[src/rtl/masked_random_source_if.sv]
`default_nettype none
// +----------------------------------------------------------------------+
// | masked_random_source_if: mask-vector valid/ready channel (r, p)      |
// | Revision: 1.0                                                        |
// +----------------------------------------------------------------------+
interface masked_random_source_if #(
  parameter int NUM_SHARES = 3,
  parameter int BIT_WIDTH  = 1
);
  localparam int NUM_QUADRATIC = NUM_SHARES * (NUM_SHARES - 1) / 2;

  logic [NUM_QUADRATIC-1:0][BIT_WIDTH-1:0] out_r;
  logic [NUM_QUADRATIC-1:0][BIT_WIDTH-1:0] out_p;
  logic                                    out_valid;
  logic                                    in_ready;

  modport master (output out_r, output out_p, output out_valid, input in_ready);
  modport slave  (input out_r, input out_p, input out_valid, output in_ready);
endinterface
`default_nettype wire

[src/rtl/masked_random_source.sv]
`default_nettype none
// +----------------------------------------------------------------------+
// | masked_random_source: xorshift128 expander producing HPC3 masks      |
// | Revision: 1.0                                                        |
// +----------------------------------------------------------------------+
module masked_random_source #(
  parameter int NUM_SHARES = 3,
  parameter int BIT_WIDTH  = 1
) (
  input  wire logic              in_clock,
  input  wire logic              in_reset,
  input  wire logic              in_seed_valid,
  input  wire logic [127:0]      in_seed,
  output logic                   out_error,
  masked_random_source_if.master rnd
);
  localparam int NUM_QUADRATIC = NUM_SHARES * (NUM_SHARES - 1) / 2;
  localparam int LANE_W        = NUM_QUADRATIC * BIT_WIDTH;
  localparam int OUT_W         = 2 * LANE_W;
  localparam int STEPS         = (OUT_W + 31) / 32;
  localparam int ACC_W         = 32 * STEPS;
  localparam int CNT_W         = (STEPS > 1) ? $clog2(STEPS) : 1;
  localparam logic [CNT_W-1:0] LAST_WORD = CNT_W'(STEPS - 1);

  typedef enum logic [1:0] {
    IDLE  = 2'd0,
    FILL  = 2'd1,
    VALID = 2'd2
  } state_t;

  state_t             state, state_n;
  logic [31:0]        x, y, z, w;
  logic [31:0]        x_n, y_n, z_n, w_n;
  logic [ACC_W-1:0]   acc, acc_n;
  logic [CNT_W-1:0]   cnt, cnt_n;
  logic [LANE_W-1:0]  r_n, p_n;
  logic               valid_n, error_n;
  logic [31:0]        t, w_step;
  logic [ACC_W-1:0]   acc_step;

  // One xorshift128 step and the accumulator with its word slotted in.
  always_comb begin
    t        = x ^ (x << 11);
    w_step   = w ^ (w >> 19) ^ t ^ (t >> 8);
    acc_step = acc;
    acc_step[{cnt, 5'd0} +: 32] = w_step;
  end

  always_comb begin
    state_n = state;
    x_n     = x;
    y_n     = y;
    z_n     = z;
    w_n     = w;
    acc_n   = acc;
    cnt_n   = cnt;
    r_n     = rnd.out_r;
    p_n     = rnd.out_p;
    valid_n = rnd.out_valid;
    error_n = out_error;

    // A seed overrides everything; an all-zero seed would lock the generator.
    if (in_seed_valid) begin
      valid_n = 1'b0;
      if (in_seed != '0) begin
        {x_n, y_n, z_n, w_n} = in_seed;
        cnt_n   = '0;
        acc_n   = '0;
        error_n = 1'b0;
        state_n = FILL;
      end else begin
        error_n = 1'b1;
        state_n = IDLE;
      end
    end else begin
      case (state)
        FILL: begin
          x_n   = y;
          y_n   = z;
          z_n   = w;
          w_n   = w_step;
          acc_n = acc_step;
          if (cnt == LAST_WORD) begin
            r_n     = acc_step[LANE_W-1:0];
            p_n     = acc_step[OUT_W-1:LANE_W];
            valid_n = 1'b1;
            cnt_n   = '0;
            state_n = VALID;
          end else begin
            cnt_n = cnt + 1'b1;
          end
        end
        VALID: begin
          if (rnd.in_ready) begin
            valid_n = 1'b0;
            cnt_n   = '0;
            state_n = FILL;
          end
        end
        default: ;
      endcase
    end
  end

  always_ff @(posedge in_clock or posedge in_reset) begin
    if (in_reset) begin
      state         <= IDLE;
      x             <= '0;
      y             <= '0;
      z             <= '0;
      w             <= '0;
      acc           <= '0;
      cnt           <= '0;
      rnd.out_r     <= '0;
      rnd.out_p     <= '0;
      rnd.out_valid <= 1'b0;
      out_error     <= 1'b0;
    end else begin
      state         <= state_n;
      x             <= x_n;
      y             <= y_n;
      z             <= z_n;
      w             <= w_n;
      acc           <= acc_n;
      cnt           <= cnt_n;
      rnd.out_r     <= r_n;
      rnd.out_p     <= p_n;
      rnd.out_valid <= valid_n;
      out_error     <= error_n;
    end
  end
endmodule
`default_nettype wire

[src/flat_wrapper.sv]
// flat-port wrapper written by rule: the top's interface ports become plain ports
module masked_random_source_flat 
#(
  parameter int NUM_SHARES = 3,
  parameter int BIT_WIDTH  = 1
)
  (in_clock, in_reset, in_seed_valid, in_seed, out_error, rnd_out_r, rnd_out_p, rnd_out_valid, rnd_in_ready);
  masked_random_source_if #(.NUM_SHARES(NUM_SHARES), .BIT_WIDTH(BIT_WIDTH)) rnd_i ();
  input  wire logic in_clock;
  input  wire logic in_reset;
  input  wire logic in_seed_valid;
  input  wire logic [127:0] in_seed;
  output logic out_error;
  output wire logic [$bits(rnd_i.out_r)-1:0] rnd_out_r;
  output wire logic [$bits(rnd_i.out_p)-1:0] rnd_out_p;
  output wire logic [$bits(rnd_i.out_valid)-1:0] rnd_out_valid;
  input wire logic [$bits(rnd_i.in_ready)-1:0] rnd_in_ready;
  assign rnd_out_r = rnd_i.out_r;
  assign rnd_out_p = rnd_i.out_p;
  assign rnd_out_valid = rnd_i.out_valid;
  assign rnd_i.in_ready = rnd_in_ready;
  masked_random_source #(.NUM_SHARES(NUM_SHARES), .BIT_WIDTH(BIT_WIDTH)) u_core (.in_clock(in_clock), .in_reset(in_reset), .in_seed_valid(in_seed_valid), .in_seed(in_seed), .out_error(out_error), .rnd(rnd_i));
endmodule
[config.mk]
export PLATFORM = asap7
export DESIGN_NAME = masked_random_source_flat
export DESIGN_NICKNAME = d
export VERILOG_FILES = /design/src/rtl/masked_random_source_if.sv /design/src/rtl/masked_random_source.sv /design/src/flat_wrapper.sv
export SDC_FILE = /design/constraint.sdc
export NUM_CORES = 1
export LEC_CHECK = 0
export BUFFER_PORTS_ARGS = -buffer_cell BUFx3_ASAP7_75t_R
export CAP_MARGIN = 20
export CORE_MARGIN = 1.5
export CORE_UTILIZATION = 28
export CORNER = BC
export CTS_CLUSTER_SIZE = 10
export DETAILED_ROUTE_END_ITERATION = 7
export PLACE_DENSITY = 0.51
export SKIP_CTS_REPAIR_TIMING = 1
export SYNTH_ARGS = -nofsm -noshare
export SYNTH_HDL_FRONTEND = slang
export SYNTH_SLANG_ARGS = --single-unit
export TNS_END_PERCENT = 10
[constraint.sdc]
# times in ps, capacitances in fF
create_clock -name in_clock -period 710 [get_ports in_clock]
set_input_delay 0 -clock in_clock [delete_from_list [all_inputs] [get_ports in_clock]]
set_output_delay 0 -clock in_clock [all_outputs]
set_load 2 [all_outputs]
Word-level counts from Yosys, hierarchy flattened. Cells that the tools add are included. Widths: inputs -> output; s select.

Reduce and logical (&&, ||, !) cells: 7. Add/subtract/negate cells: 2. Multiplexer cells: 30. Bitwise gates (word level): 6. Eq/ne operators: 5. Shifts and indexed selects: 2.

Operators with widths (number): $mux 32 (15); $reduce_bool 128->1 (1); $xor 32x32->32 (2); $bwmux 32 (1); $shift 32x8->32 const A (1); $shiftx 32x8->32 (1); $xor 32x13->32 (1); $xor 32x24->32 (1); $reduce_and 3->1 (3); $mux 1 (8); $neg 6->8 (1); $mux 2 (3); $ne 3x3->1 const B (2); $pmux 1 s2 (2); $pmux 2 s2 (1); $reduce_bool 3->1 (1); $eq 2x1->1 const B (1); $eq 2x2->1 const B (1); $ne 2x1->1 const B (1); $not 1->1 (2); $reduce_and 2->1 (1); $reduce_bool 2->1 (1); $add 1x1->1 const B (1).

Bits of input ports: 132. Output and inout port bits: 8. Register bits: 171. Logic and storage cells: 67.

Depth between registers and ports, before layout. Gate-level depths: netlist of the first run.

Word-level depth: 7. Depth in mapped cells: 9. Mapped depth without buffers: 6.

Worst setup path after synthesis of the first run. OpenSTA, ideal clock, no wires.

Path kind: input to register. From: input port in_seed[31]. To: register u_core.w[0]. Slack: 493.7 ps. Setup time: 15.2 ps. Stages on the path: 9. Path buffers: 3. Required time: 694.8 ps. Arrival time: 201.1 ps. Cells stage by stage: OR4x1 OR5x1 OR4x1 OR4x1 AND2x2 BUFx3 BUFx4f BUFx4f OAI21x1.

Cells in the longest elaborated chain, start to end: 3.

RTL lines: from (decl) (RTL line flat_wrapper.sv:12) `input wire logic [127:0] in_seed;`; $reduce_bool 128->1 (RTL line masked_random_source.sv:65) `if (in_seed != '0) begin`; $ne 2x1->1 (no source line); $reduce_and 2->1 (no source line); to (signal assigned) (RTL line masked_random_source.sv:123) `w <= w_n;`; to (decl) (RTL line masked_random_source.sv:32) `logic [31:0] x, y, z, w;`.

Every way passes these cells. A chain may end at the register's enable or synchronous reset.

Worst setup path after layout of the first run.
From: register u_core.state[0]. To: register u_core.w[31].

Cells in the longest elaborated chain, start to end: 3.

RTL lines: from (decl) (RTL line masked_random_source.sv:31) `state_t state, state_n;`; from (signal assigned) (RTL line masked_random_source.sv:119) `state <= state_n;`; $eq 2x1->1 (RTL line masked_random_source.sv:76) `case (state)`; $reduce_bool 2->1 (no source line); $reduce_and 2->1 (no source line).

Every way passes these cells.

==> impl.org, run 1 <==
** Detailed routing
- Summed over all nets, wire length on M4 after detailed routing comes to 261 µm.
- Aggregate routed wire length :: 3.63 mm
- For this run, design rule violations remaining after detail routing come to 0.
- M2 wire length :: 1.47 mm
- In the detailed route, the total length drawn on M3 is 1.76 mm.
- Number of optimization iterations in the first detailed-route pass :: 5
- Per-cell routed wire length :: 2.67 µm
- Residual antenna-violating net count after detailed routing :: 0
- Count of routing violations after the opening detailed-route iteration :: 185
- Vias/cell :: 6.79
- Overall via count from detail_route :: 9228

** Global routing
- The via count of the first global-routing pass came to 7403.
- Total global routing track utilization :: 0.0745
- First-pass GRT wire length :: 4.95 mm
- Entering global routing, the biggest net connects 83 pins.
- Sum of overflow across all layers after global routing :: 0

** STA
- Unrepaired setup endpoints after global routing :: false
- Slew at the pin closest to its max-slew limit :: 250 ps
- Post-route minimum period :: 358 ps
- Clock skew on the completed layout was measured at 3.78 ps.
- The final-report hold violation count is 106.
- Final total negative setup slack :: 0 ps
- Final Max Tran Viols :: 0
- Maximum operating frequency :: 2800 MHz
- Share of the cycle needed by the critical path after routing :: 0.504
- In this run the tightest slew margin relative to its limit is 0.217.
- Setup violations remaining at the end of the flow were counted as 0.
- Across all hold checks on the routed design, the worst slack comes to -47.5 ps.

** Placed design
- During placement, the flow inserted port buffers numbering 139.
- Placer's final routability congestion estimate :: 0.575
- Dpl cell area :: 138 µm²
- Estimated wirelength of the detail-placed design :: 2.68 mm
- In this run, placement finished with an instance count of 1098.

** Final layout
- Of the cells placed in the final design, the portion with a size suffix greater than 1 is 0.533.
- The repair_antennas step left the layout with diodes totalling 0.
- The finished cells cover 160 µm².
- Area added between synthesis and finish :: 35.4%
- Final cell count without fillers :: 1359
- At the end of the flow, the number of nets in the layout was 1328.
- Most frequent cells in the layout :: 231 x BUFx2, 144 x BUFx3, 137 x DFFASRHQNx1, 137 x TIEHIx1, 126 x INVx1
- The library cell used most frequently in the layout, excluding fill and tap cells, is BUFx2.

** Pwr
- Of the total power, the share spent switching nets is 0.304.
- Of the total power, combinational logic draws 0.373.
- IR analysis of the VDD net gives a maximum drop of 1.85 mV.
- In this run the power density over the cells is 6850 nW/µm².
- Summed over all cells, the static leakage comes to 79.1 nW.
- Internal Dissipation :: 0.762 mW
- Summed over all nets, the switching power comes to 0.332 mW.
- Final Total Pwr :: 1.09 mW
- Power share of the clock group :: 0.287
- Seq pwr share :: 0.340

** Critical path
- Capture point of the worst reg-to-reg path :: u_core.w[31]
- Counting cells, the worst reg-to-reg path comes to 7.
- Largest fanout of any net on the critical path :: 82
- Setup crit start :: u_core.state[0]
- Data on the critical path is required at its endpoint by 759 ps.
- By startpoint and endpoint, the worst setup path is classified as reg -> reg.
- The worst register-to-register path begins at u_core.state[0].
- The worst setup path is launched from a register.
- Worst Path Arrival :: 407 ps
- R2R setup slack :: 352 ps
- Kind of end point of the critical path :: register

** Clocking
- Clock tree synthesis found a total of 137 sinks.
- In this run the number of H-tree levels came out at 4.
- Master cell of the clock root buffer :: BUFx4
- Clock tree from TritonCTS :: done
- Source-to-sink clock delay at the later pin of the worst-skew pair :: 64 ps
- The clock passes through at most 2 buffers.
- Inserted Clock Buffers :: 17
- Clock transition at the registers of the reported paths :: 13 ps

** Min path
- The path with the worst hold slack has its endpoint at u_core.x[23].
- Worst Hold Path Cells :: 3
- The min-delay analysis places its worst path in the category in -> reg.
- Startpoint of the most critical hold path :: in_seed[119]

** Run
- The tool flagged a number of max-cap violations equal to 0.

** Synthesis
- Post-Syn Area :: 118 µm²
- Cell types occupying the most area after synthesis :: DFFASRHQNx1 44%, AOI221x1 16%, XNOR2x2 10%, AND2x2 7.1%, INVx1 4.7%
- Synth unique cells :: 25
- Synthesized area per cell :: 0.166 µm²
- For this run, the number of Yosys warnings is 1.
- Top cell type's share of synthesized area :: 0.440
- Cell type contributing the most total cell area after synthesis :: DFFASRHQNx1
- Sequential share of the synthesized area :: 0.440
- In the synthesized netlist the dominant register cell turns out to be DFFASRHQNx1.
- In the synthesized netlist the async set-or-reset flop fraction comes to 1.00.
- Synthesized instance count :: 711
- Synthesized flop and latch total :: 137

** Floorplan
- Chip width :: 23.5 µm
- Number of placement rows :: 75
- In this run the count of I/O pins placed on the die edge is 140.
- The floorplan step set the die height to 23.5 µm.
- The core region is 416 µm².
- The floorplan step defined a die boundary enclosing 554 µm².
- The initial utilization of the core area, before any placement, comes to 0.284.

** Run status
- Violated checks :: negative hold slack
- The run finished, with violations left.
-- how the worst max path moves through the flow --
stage,to,slack [ps]
floorplan,u_core.out_error,454
global placement,u_core.w[16],384
detailed placement,u_core.w[15],385
CTS,u_core.w[16],404
global route,u_core.w[31],349
finish,u_core.w[31],352
-- synthesized netlist by cell type (2+ instances only) --
master / count
AND2x2: 96
AO222x2: 21
AOI21x1: 2
AOI221x1: 95
AOI22x1: 11
BUFx2: 36
BUFx3: 2
BUFx4f: 6
DFFASRHQNx1: 137
INVx1: 127
NAND2x1: 5
OA21x2: 8
OAI21x1: 12
OR2x2: 14
OR4x1: 21
OR5x1: 16
XNOR2x2: 74
XOR2x2: 21
-- metrics by stage --
step / utilization / setup slack, ps
finish: 0.385 / 352
detailed placement: 0.332 / 385
global placement: 0.331 / 384
floorplan: - / 454
global route: 0.385 / 349
CTS: 0.345 / 404
-- sequential cells by signal, indices dropped and copies added (netlist names) --
register and cells:
u_core.out_error 1, u_core.rnd.out_p 3, u_core.rnd.out_r 3, u_core.state 2, u_core.w 32, u_core.x 32
u_core.y 32, u_core.z 32
-- critical path, stage by stage, from the launching register on --
cell and delay, ps:
DFFASRHQNx1 46, INVx1 12, AND3x2 81, BUFx3 58, AOI22x1 22, BUFx2 24
OAI21x1 6, BUFx2 17
-- logic make-up after synthesis --
| group | share of synthesized area |
|---|---|
| buf+inv | 0.0779 |
| simple gates | 0.121 |
| compound gates | 0.231 |
| flops | 0.440 |
| xor+xnor | 0.129 |
| other cells | 0.000370 |
-- per-layer routing --
| layer | part of all wire | vias to the layer above | global-route usage |
|---|---|---|---|
| M7 | 0 | - | 0 |
| M4 | 0.072 | 104 | 0.0293 |
| M6 | 0 | 0 | 0 |
| M2 | 0.40 | 5345 | 0.173 |
| M1 | - | 3312 | - |
| M5 | 0.037 | 0 | 0.0245 |
| M3 | 0.49 | 467 | 0.140 |
-- final cells by class --
type                            count  area, µm²
Fill cell                        2122        256
Multi-Input combinational cell    401       57.0
Sequential cell                   137       51.9
Timing Repair Buffer              375       29.8
Tie cell                          137       5.99
Inverter                          127       5.58
Clock buffer                       24       4.62
Tap cell                          150       4.37
Clock inverter                      8      0.685
-- power by group through the flow --
| stage | clock (mW) | combinational, mW | sequential [mW] |
|---|---|---|---|
| final | 0.315 | 0.408 | 0.372 |
| after global routing | 0.328 | 0.424 | 0.376 |
| after CTS | 0.317 | 0.365 | 0.373 |
| after detailed placement | 0 | 0.364 | 0.377 |
| after global placement | 0 | 0.362 | 0.378 |
| after floorplan | 0 | 0.304 | 0.366 |
Note: power is estimated with default switching activity, not from simulation.
==> run 2: changes to the inputs <==
clock period = 370 ps   (was 710 ps; I/O delays follow)
==> run 2 against run 1 <==
Against the previous run:
- highest routed layer unchanged
- count of clock-buffer cells in the layout increased by 1
- sequential power up 92%
- wire length decreased by 2.2%
- core utilization grew 0.28 points
- sequential cell count unchanged
- the flow still finishes with violations (negative hold slack)
- global-route usage down 0.12 points
- power grew 95%
- sequential share of layout area decreased by 0.24 points
- clock skew increased by 0.11 ps
- clock power grew 100%
- die area stayed put
- via count down 0.47%
==> impl.org, run 2 (same netlist as run 1, synthesis figures left out) <==
** Final layout
- Final design instance area without fill :: 161 µm² (+0.74%)
- Number of nets in the finished design :: 1332 (+0.30%)
- The number of antenna diodes came to 0 (unchanged).
- Area added between synthesis and finish :: 36.4%
- The share of cells above drive strength 1 is 0.534 (+0.00154).
- Most frequent cells in the layout :: 228 x BUFx2, 144 x BUFx3, 137 x DFFASRHQNx1, 137 x TIEHIx1, 126 x INVx1
- Filler instances :: 2141 (+0.90%)
- Most common library cell in the layout ignoring fill and taps :: BUFx2

** Floorplan
- The initial standard-cell utilization of the core is 0.284 (unchanged).
- The die area was 554 µm² (unchanged).
- The overall die height came to 23.5 µm (unchanged).
- Placeable core region :: 416 µm² (unchanged)
- I/O pin count :: 140 (unchanged)
- Number of placement rows :: 75 (unchanged)
- The die span in x came to 23.5 µm (unchanged).

** STA
- The maximum clock rate was 3190 MHz (+14%).
- The number of failing setup endpoints in the final timing report came to 0 (unchanged).
- The max-slew violation total from the final report is 0 (unchanged).
- Setup repair after global routing left no endpoint under its margin.
- Post-route minimum period :: 314 ps (-43.6 ps)
- The worst hold slack after final layout came to -46.8 ps (+0.720 ps).
- The final-report hold violation count came to 178 (+68%).
- The share of the clock period used by the worst path after layout is 0.849 (+0.345).
- Worst path setup slack after routing :: 56.0 ps (-296 ps)
- The actual slew at the worst max-slew pin is 246 ps (-4.13 ps).
- The worst max-slew margin expressed relative to the limit was 0.230 (+0.0129).
- Final total negative setup slack :: 0 ps (unchanged)
- Worst Clk Skew :: 3.89 ps (+0.115 ps)

** Clocking
- The source-to-sink clock delay at the later pin of the worst-skew pair is 64 ps (about the same).
- Total number of clock tree sinks :: 137 (unchanged)
- The depth of the CTS H-tree is 4 (unchanged).
- Clock transition at the registers of the reported paths :: 13 ps (about the same)
- The tree is rooted in a BUFx4.
- Inserted Clock Buffers :: 17 (unchanged)
- TritonCTS built the clock tree.
- Maximum root-to-sink buffer count :: 2 (unchanged)

** Detailed routing
- The sum of routed wire segments on M2 was 1.49 mm (+1.8%).
- Aggregate routed wire length :: 3.55 mm (-2.2%)
- Count of routing violations after the opening detailed-route iteration :: 183 (-1.1%)
- The detailed-routed wire length on M3 is 1.68 mm (-4.7%).
- The sum of M4 wire segment lengths after detailed routing was 233 µm (-11%).
- The remaining antenna violation count after routing came to 0 (unchanged).
- DRC violations left :: 0 (unchanged)
- Overall via count from detail_route :: 9185 (-0.47%)
- The per-cell routed wire length is 2.60 µm (-2.5%).
- The average via count per standard cell came to 6.74 (-0.76%).
- Number of optimization iterations in the first detailed-route pass :: 4 (-1)

** Pwr
- Maximum resistive drop on vdd :: 3.81 mV (+110%)
- The overall power after layout is 2.14 mW (+95%).
- Power density cells :: 13300 nW/µm² (+94%)
- The standby leakage power was 80.3 nW (+1.5%).

** Placed design
- The count of input and output buffers came to 139 (unchanged).
- The final weighted congestion of routability-driven global placement is 0.573 (-0.26%).
- Post-Place Worst Slack :: 82.3 ps (-303 ps)
- Dpl cell area :: 138 µm² (+0.19%)
- The detailed-placement wirelength estimate came to 2.62 mm (-2.2%).

** Critical path
- Traced cell by cell, the critical path runs through INVx1 -> AND3x2 -> AOI21x1 -> BUFx6f -> AO222x2 -> BUFx2.
- Largest fanout of any net on the critical path :: 73 (-11%)
- Master of the slowest instance on the critical path :: AO222x2
- The internal reg-to-reg setup slack came to 56 ps (-296 ps).
- Start-to-end type of the worst setup path :: reg -> reg
- The data arrival time of the critical path came to 374 ps (-33 ps).
- Data required time of the worst path :: 430 ps (-329 ps)
- Crit start category :: register
- Max incr delay on CP :: 64 ps (-17 ps)
- Kind of end point of the critical path :: register

** Run status
- Status :: complete, but fails checks
- Violated checks :: negative hold slack

** Global routing
- Pin count of the biggest net entering global routing :: 138 (+66%)
- Via count of the first global-routing pass :: 7400 (-0.041%)
- The global router's overall resource usage came to 0.0733 (-0.00124).
- The global route total overflow came to 0 (unchanged).
- The wire length of the first global-routing pass was 4.87 mm (-1.7%).

** Run
- The total of max-cap violations was 0 (unchanged).

** Min path
- Worst min-delay path category :: in -> reg
run 2: changes by cell type in the layout (fill, tap and decap cells not counted), sizes merged:
cell / previous run / this run
BUF: 399 / 404
INV: 135 / 134
run 2: power by group:
| group | internal [mW] | switching (mW) |
|---|---|---|
| sequential | 0.612 | 0.101 |
| combinational | 0.493 | 0.290 |
| clock | 0.392 | 0.247 |
run 2: metrics by stage:
step | util | std cells
6_report | 0.388 | 1363
5_1_grt | 0.388 | 1363
4_1_cts | 0.346 | 1133
3_5_place_dp | 0.333 | 1101
3_3_place_gp | 0.333 | 1101
2_1_floorplan | - | 847
run 2: path summary, 6_finish.rpt:
path,startpoint,cells past startpoint,end
max,u_core.state[0],6,u_core.w[16]
min,in_seed[112],3,u_core.x[16]
max reg2reg,u_core.state[0],6,u_core.w[16]
min reg2reg,u_core.y[0],1,u_core.y[0]
max in group asynchronous,in_reset,5,u_core.x[18]
min in group asynchronous,in_reset,4,u_core.z[2]
run 2: area by class of cell:
| class | instances | area (µm²) | share of cell area |
|---|---|---|---|
| Multi-Input combinational cell | 401 | 57.0 | 0.354 |
| Sequential cell | 137 | 51.9 | 0.322 |
| Timing Repair Buffer | 379 | 30.6 | 0.190 |
| Tie cell | 137 | 5.99 | 0.0372 |
| Inverter | 127 | 5.58 | 0.0347 |
| Clock buffer | 25 | 5.06 | 0.0314 |
| Tap cell | 150 | 4.37 | 0.0272 |
| Clock inverter | 7 | 0.598 | 0.00371 |
run 2: per-layer routing:
metal  GRT usage  vias up  part of all wire
M6             0        0                 0
M4        0.0234       92             0.066
M3         0.137      462              0.47
M7             0        -                 0
M2         0.176     5311              0.42
M5        0.0246        0             0.040
M1             -     3320                 -
run 2: worst max-delay path, delay by kind of cell (launching register included):
kind	cells	cell delay, ps
AO/OA/AOI/OAI	2	86
buffers and inverters	3	57
flip-flops	1	46
AND/OR/NAND/NOR	1	52
==> run 3: changes to the inputs <==
PLACE_DENSITY = 0.53   (was 0.51)
clock period = 265 ps   (was 370 ps; I/O delays follow)
==> run 3 against run 2 <==
Against the previous run:
- the run still ends with negative hold slack unresolved
- clock skew up 0.52 ps
- core utilization increased by 0.21 points
- critical path type unchanged
- sequential share of layout area decreased by 0.18 points
- first-iteration DRC count is 6.0% higher
- count of clock-buffer cells in the layout shrank 1
- clock power rose by 33%
==> impl.org, run 3 (same netlist as run 1, synthesis figures left out) <==
** Run status
- Status :: complete, but fails checks
- The checks that failed: negative hold slack.

** Placed design
- The number of cells after detailed placement was 1110 (+0.82%).
- Dpl cell area :: 140 µm² (+1.1%)
- Placer's final routability congestion estimate :: 0.601 (+4.9%)
- The count of input and output buffers came to 139 (unchanged).
- The detailed-placement wirelength estimate was 2.68 mm (+2.4%).
- The worst slack at placement was 15.8 ps (-66.5 ps).

** Detailed routing
- The remaining antenna violation count after routing came to 0 (unchanged).
- Aggregate routed wire length :: 3.55 mm (about the same)
- Count of routing violations after the opening detailed-route iteration :: 194 (+6.0%)
- The number of iterations in the first detailed-routing pass is 4 (unchanged).
- The per-cell routed wire length was 2.58 µm (-0.88%).
- Overall via count from detail_route :: 9180 (-0.054%)
- DRC violations left :: 0 (unchanged)
- Vias/cell :: 6.68 (-0.85%)

** Final layout
- The final cell area excluding filler cells was 162 µm² (+0.55%).
- The final cell utilization of the core is 0.390 (+0.00214).
- The number of antenna diodes was 0 (unchanged).
- Compared with the post-synthesis result, the final layout area differs by 37.2%.
- The number of non-filler instances in the completed layout is 1374 (+0.81%).
- Number of nets in the finished design :: 1343 (+0.83%)
- The library cell used most frequently in the layout, excluding fill and tap cells, is BUFx2.
- The share of cells above drive strength 1 came to 0.538 (+0.00419).
- In the layout the commonest cells are 234 x BUFx2, 145 x BUFx3, 137 x DFFASRHQNx1, 137 x TIEHIx1, 126 x INVx1.

** Critical path
- Data required time of the worst path :: 314 ps (-116 ps)
- Cells on worst reg2reg path :: 6 (unchanged)
- Worst Path Arrival :: 285 ps (-88 ps)
- Kind of end point of the critical path :: register
- The setup path with the least slack is of type reg -> reg.
- The maximum fanout along the worst path was 75 (+2.7%).
- Crit start category :: register

** STA
- Post-route minimum period :: 237 ps (-77.4 ps)
- Final number of setup-violating endpoints :: 0 (unchanged)
- Worst path setup slack after routing :: 28.4 ps (-27.6 ps)
- Hold Worst Slack :: -50.8 ps (-4.06 ps)
- The maximum clock rate came to 4230 MHz (+33%).
- Setup repair after global routing left no endpoint under its margin.
- The actual slew at the worst max-slew pin is 196 ps (-49.8 ps).
- The final-report hold violation count came to 244 (+37%).
- Final Max Tran Viols :: 0 (unchanged)
- Worst Clk Skew :: 4.41 ps (+0.519 ps)
- The final sum of negative setup slack was 0 ps (unchanged).
- The worst max-slew margin expressed relative to the limit is 0.386 (+0.156).
- Share of the cycle needed by the critical path after routing :: 0.893 (+0.0442)

** Floorplan
- The die span in x came to 23.5 µm (unchanged).
- Die Ht :: 23.5 µm (unchanged)
- The initial standard-cell utilization of the core was 0.284 (unchanged).
- Number of placement rows :: 75 (unchanged)
- The die area came to 554 µm² (unchanged).
- I/O pin count :: 140 (unchanged)
- The standard cell core area was 416 µm² (unchanged).

** Pwr
- Power share of the clock group :: 0.288 (-0.012)
- Internal Dissipation :: 2.06 mW (+37%)
- The cell area power density was 18200 nW/µm² (+37%).
- Combinational cell fraction of total power :: 0.374 (+0.008)
- The standby leakage power was 80.9 nW (+0.77%).
- Share of total power consumed by net switching :: 0.301 (+0.00268)
- The sequential power share is 0.338 (+0.004).
- The highest ir drop seen on vdd is 5.42 mV (+43%).
- Net switching power :: 0.888 mW (+39%)

** Clocking
- Clock tree from TritonCTS :: done
- Maximum root-to-sink buffer count :: 2 (unchanged)
- CTS placed an instance of BUFx4 at the clock tree root.
- The clock edge transition at the registers on the reported setup and hold paths came to 12 ps (about the same).
- The depth of the CTS H-tree is 4 (unchanged).
- The clock sink count was 137 (unchanged).
- The source-to-sink clock delay at the later pin of the worst-skew pair is 65 ps (about the same).
- The number of buffers added by the clock tree synthesis step came to 17 (unchanged).

** Run
- Number of max-capacitance violations reported :: 0 (unchanged)

** Global routing
- Sum of overflow across all layers after global routing :: 0 (unchanged)
- Pin count of the biggest net entering global routing :: 82 (-41%)
- The via count of the first global-routing pass is 7499 (+1.3%).
- The wire length of the first global-routing pass was 4.90 mm (+0.72%).
- The global router's overall resource usage was 0.0736 (+0.000352).

** Min path
- Worst min-delay path category :: in -> async
run 3: cell types whose count changed in the layout (fill, tap and decap cells not counted):
cell,change
BUFx6f,+7
BUFx16f,-2
INVx5,+1
BUFx2,+6
BUFx24,+1
BUFx3,+1
BUFx8,-3
INVx3,+2
INVx4,-2
run 3: per-stage QoR:
stage / hold WS (ps) / total power [mW]
2_1_floorplan: -0.00774 / 1.79
3_3_place_gp: 14.0 / 1.99
3_5_place_dp: 14.5 / 1.99
4_1_cts: -54.9 / 2.84
5_1_grt: -48.7 / 3.03
6_report: -50.8 / 2.95
run 3: layout make-up:
| type | instances | area, µm² |
|---|---|---|
| fillers | 2123 | 254 |
| multi-input cells | 401 | 57.0 |
| flip-flops and latches | 137 | 51.9 |
| repair buffers | 390 | 31.8 |
| tie cells | 137 | 5.99 |
| inverters | 127 | 5.58 |
| clock buffers | 24 | 4.68 |
| well taps | 150 | 4.37 |
| clock inverters | 8 | 0.671 |
run 3: power groups by stage:
stage	Sequential, mW	Combinational, mW	Clock (mW)
after detailed placement	1.01	0.982	0
after global placement	1.01	0.978	0
after floorplan	0.982	0.813	0
final	0.996	1.10	0.849
after global routing	1.01	1.14	0.881
after CTS	0.996	0.984	0.859
run 3: path summary, 6_finish.rpt:
path | end | slack [ps] | from
max reg2reg | u_core.z[19] | 28 | u_core.state[0]
min reg2reg | u_core.out_error | 39 | u_core.out_error
min in group in_clock | u_core.x[6] | -47 | in_seed[102]
min | u_core.z[2] | -51 | in_reset
max in group asynchronous | u_core.w[24] | 241 | in_reset
max | u_core.z[19] | 28 | u_core.state[0]
run 3: per-layer routing:
metal,wire [µm],GRT usage,share of wire
M2,1450,0.173,0.41
M4,284,0.0309,0.080
M5,147,0.0254,0.041
M6,0,0,0
M3,1670,0.135,0.47
M7,0,0,0
run 3: critical path: stages (launching register included):
cell	delay, ps
DFFASRHQNx1	46
INVx1	10
AND3x2	21
BUFx6f	22
AND2x2	41
AOI221x1	11
BUFx2	16
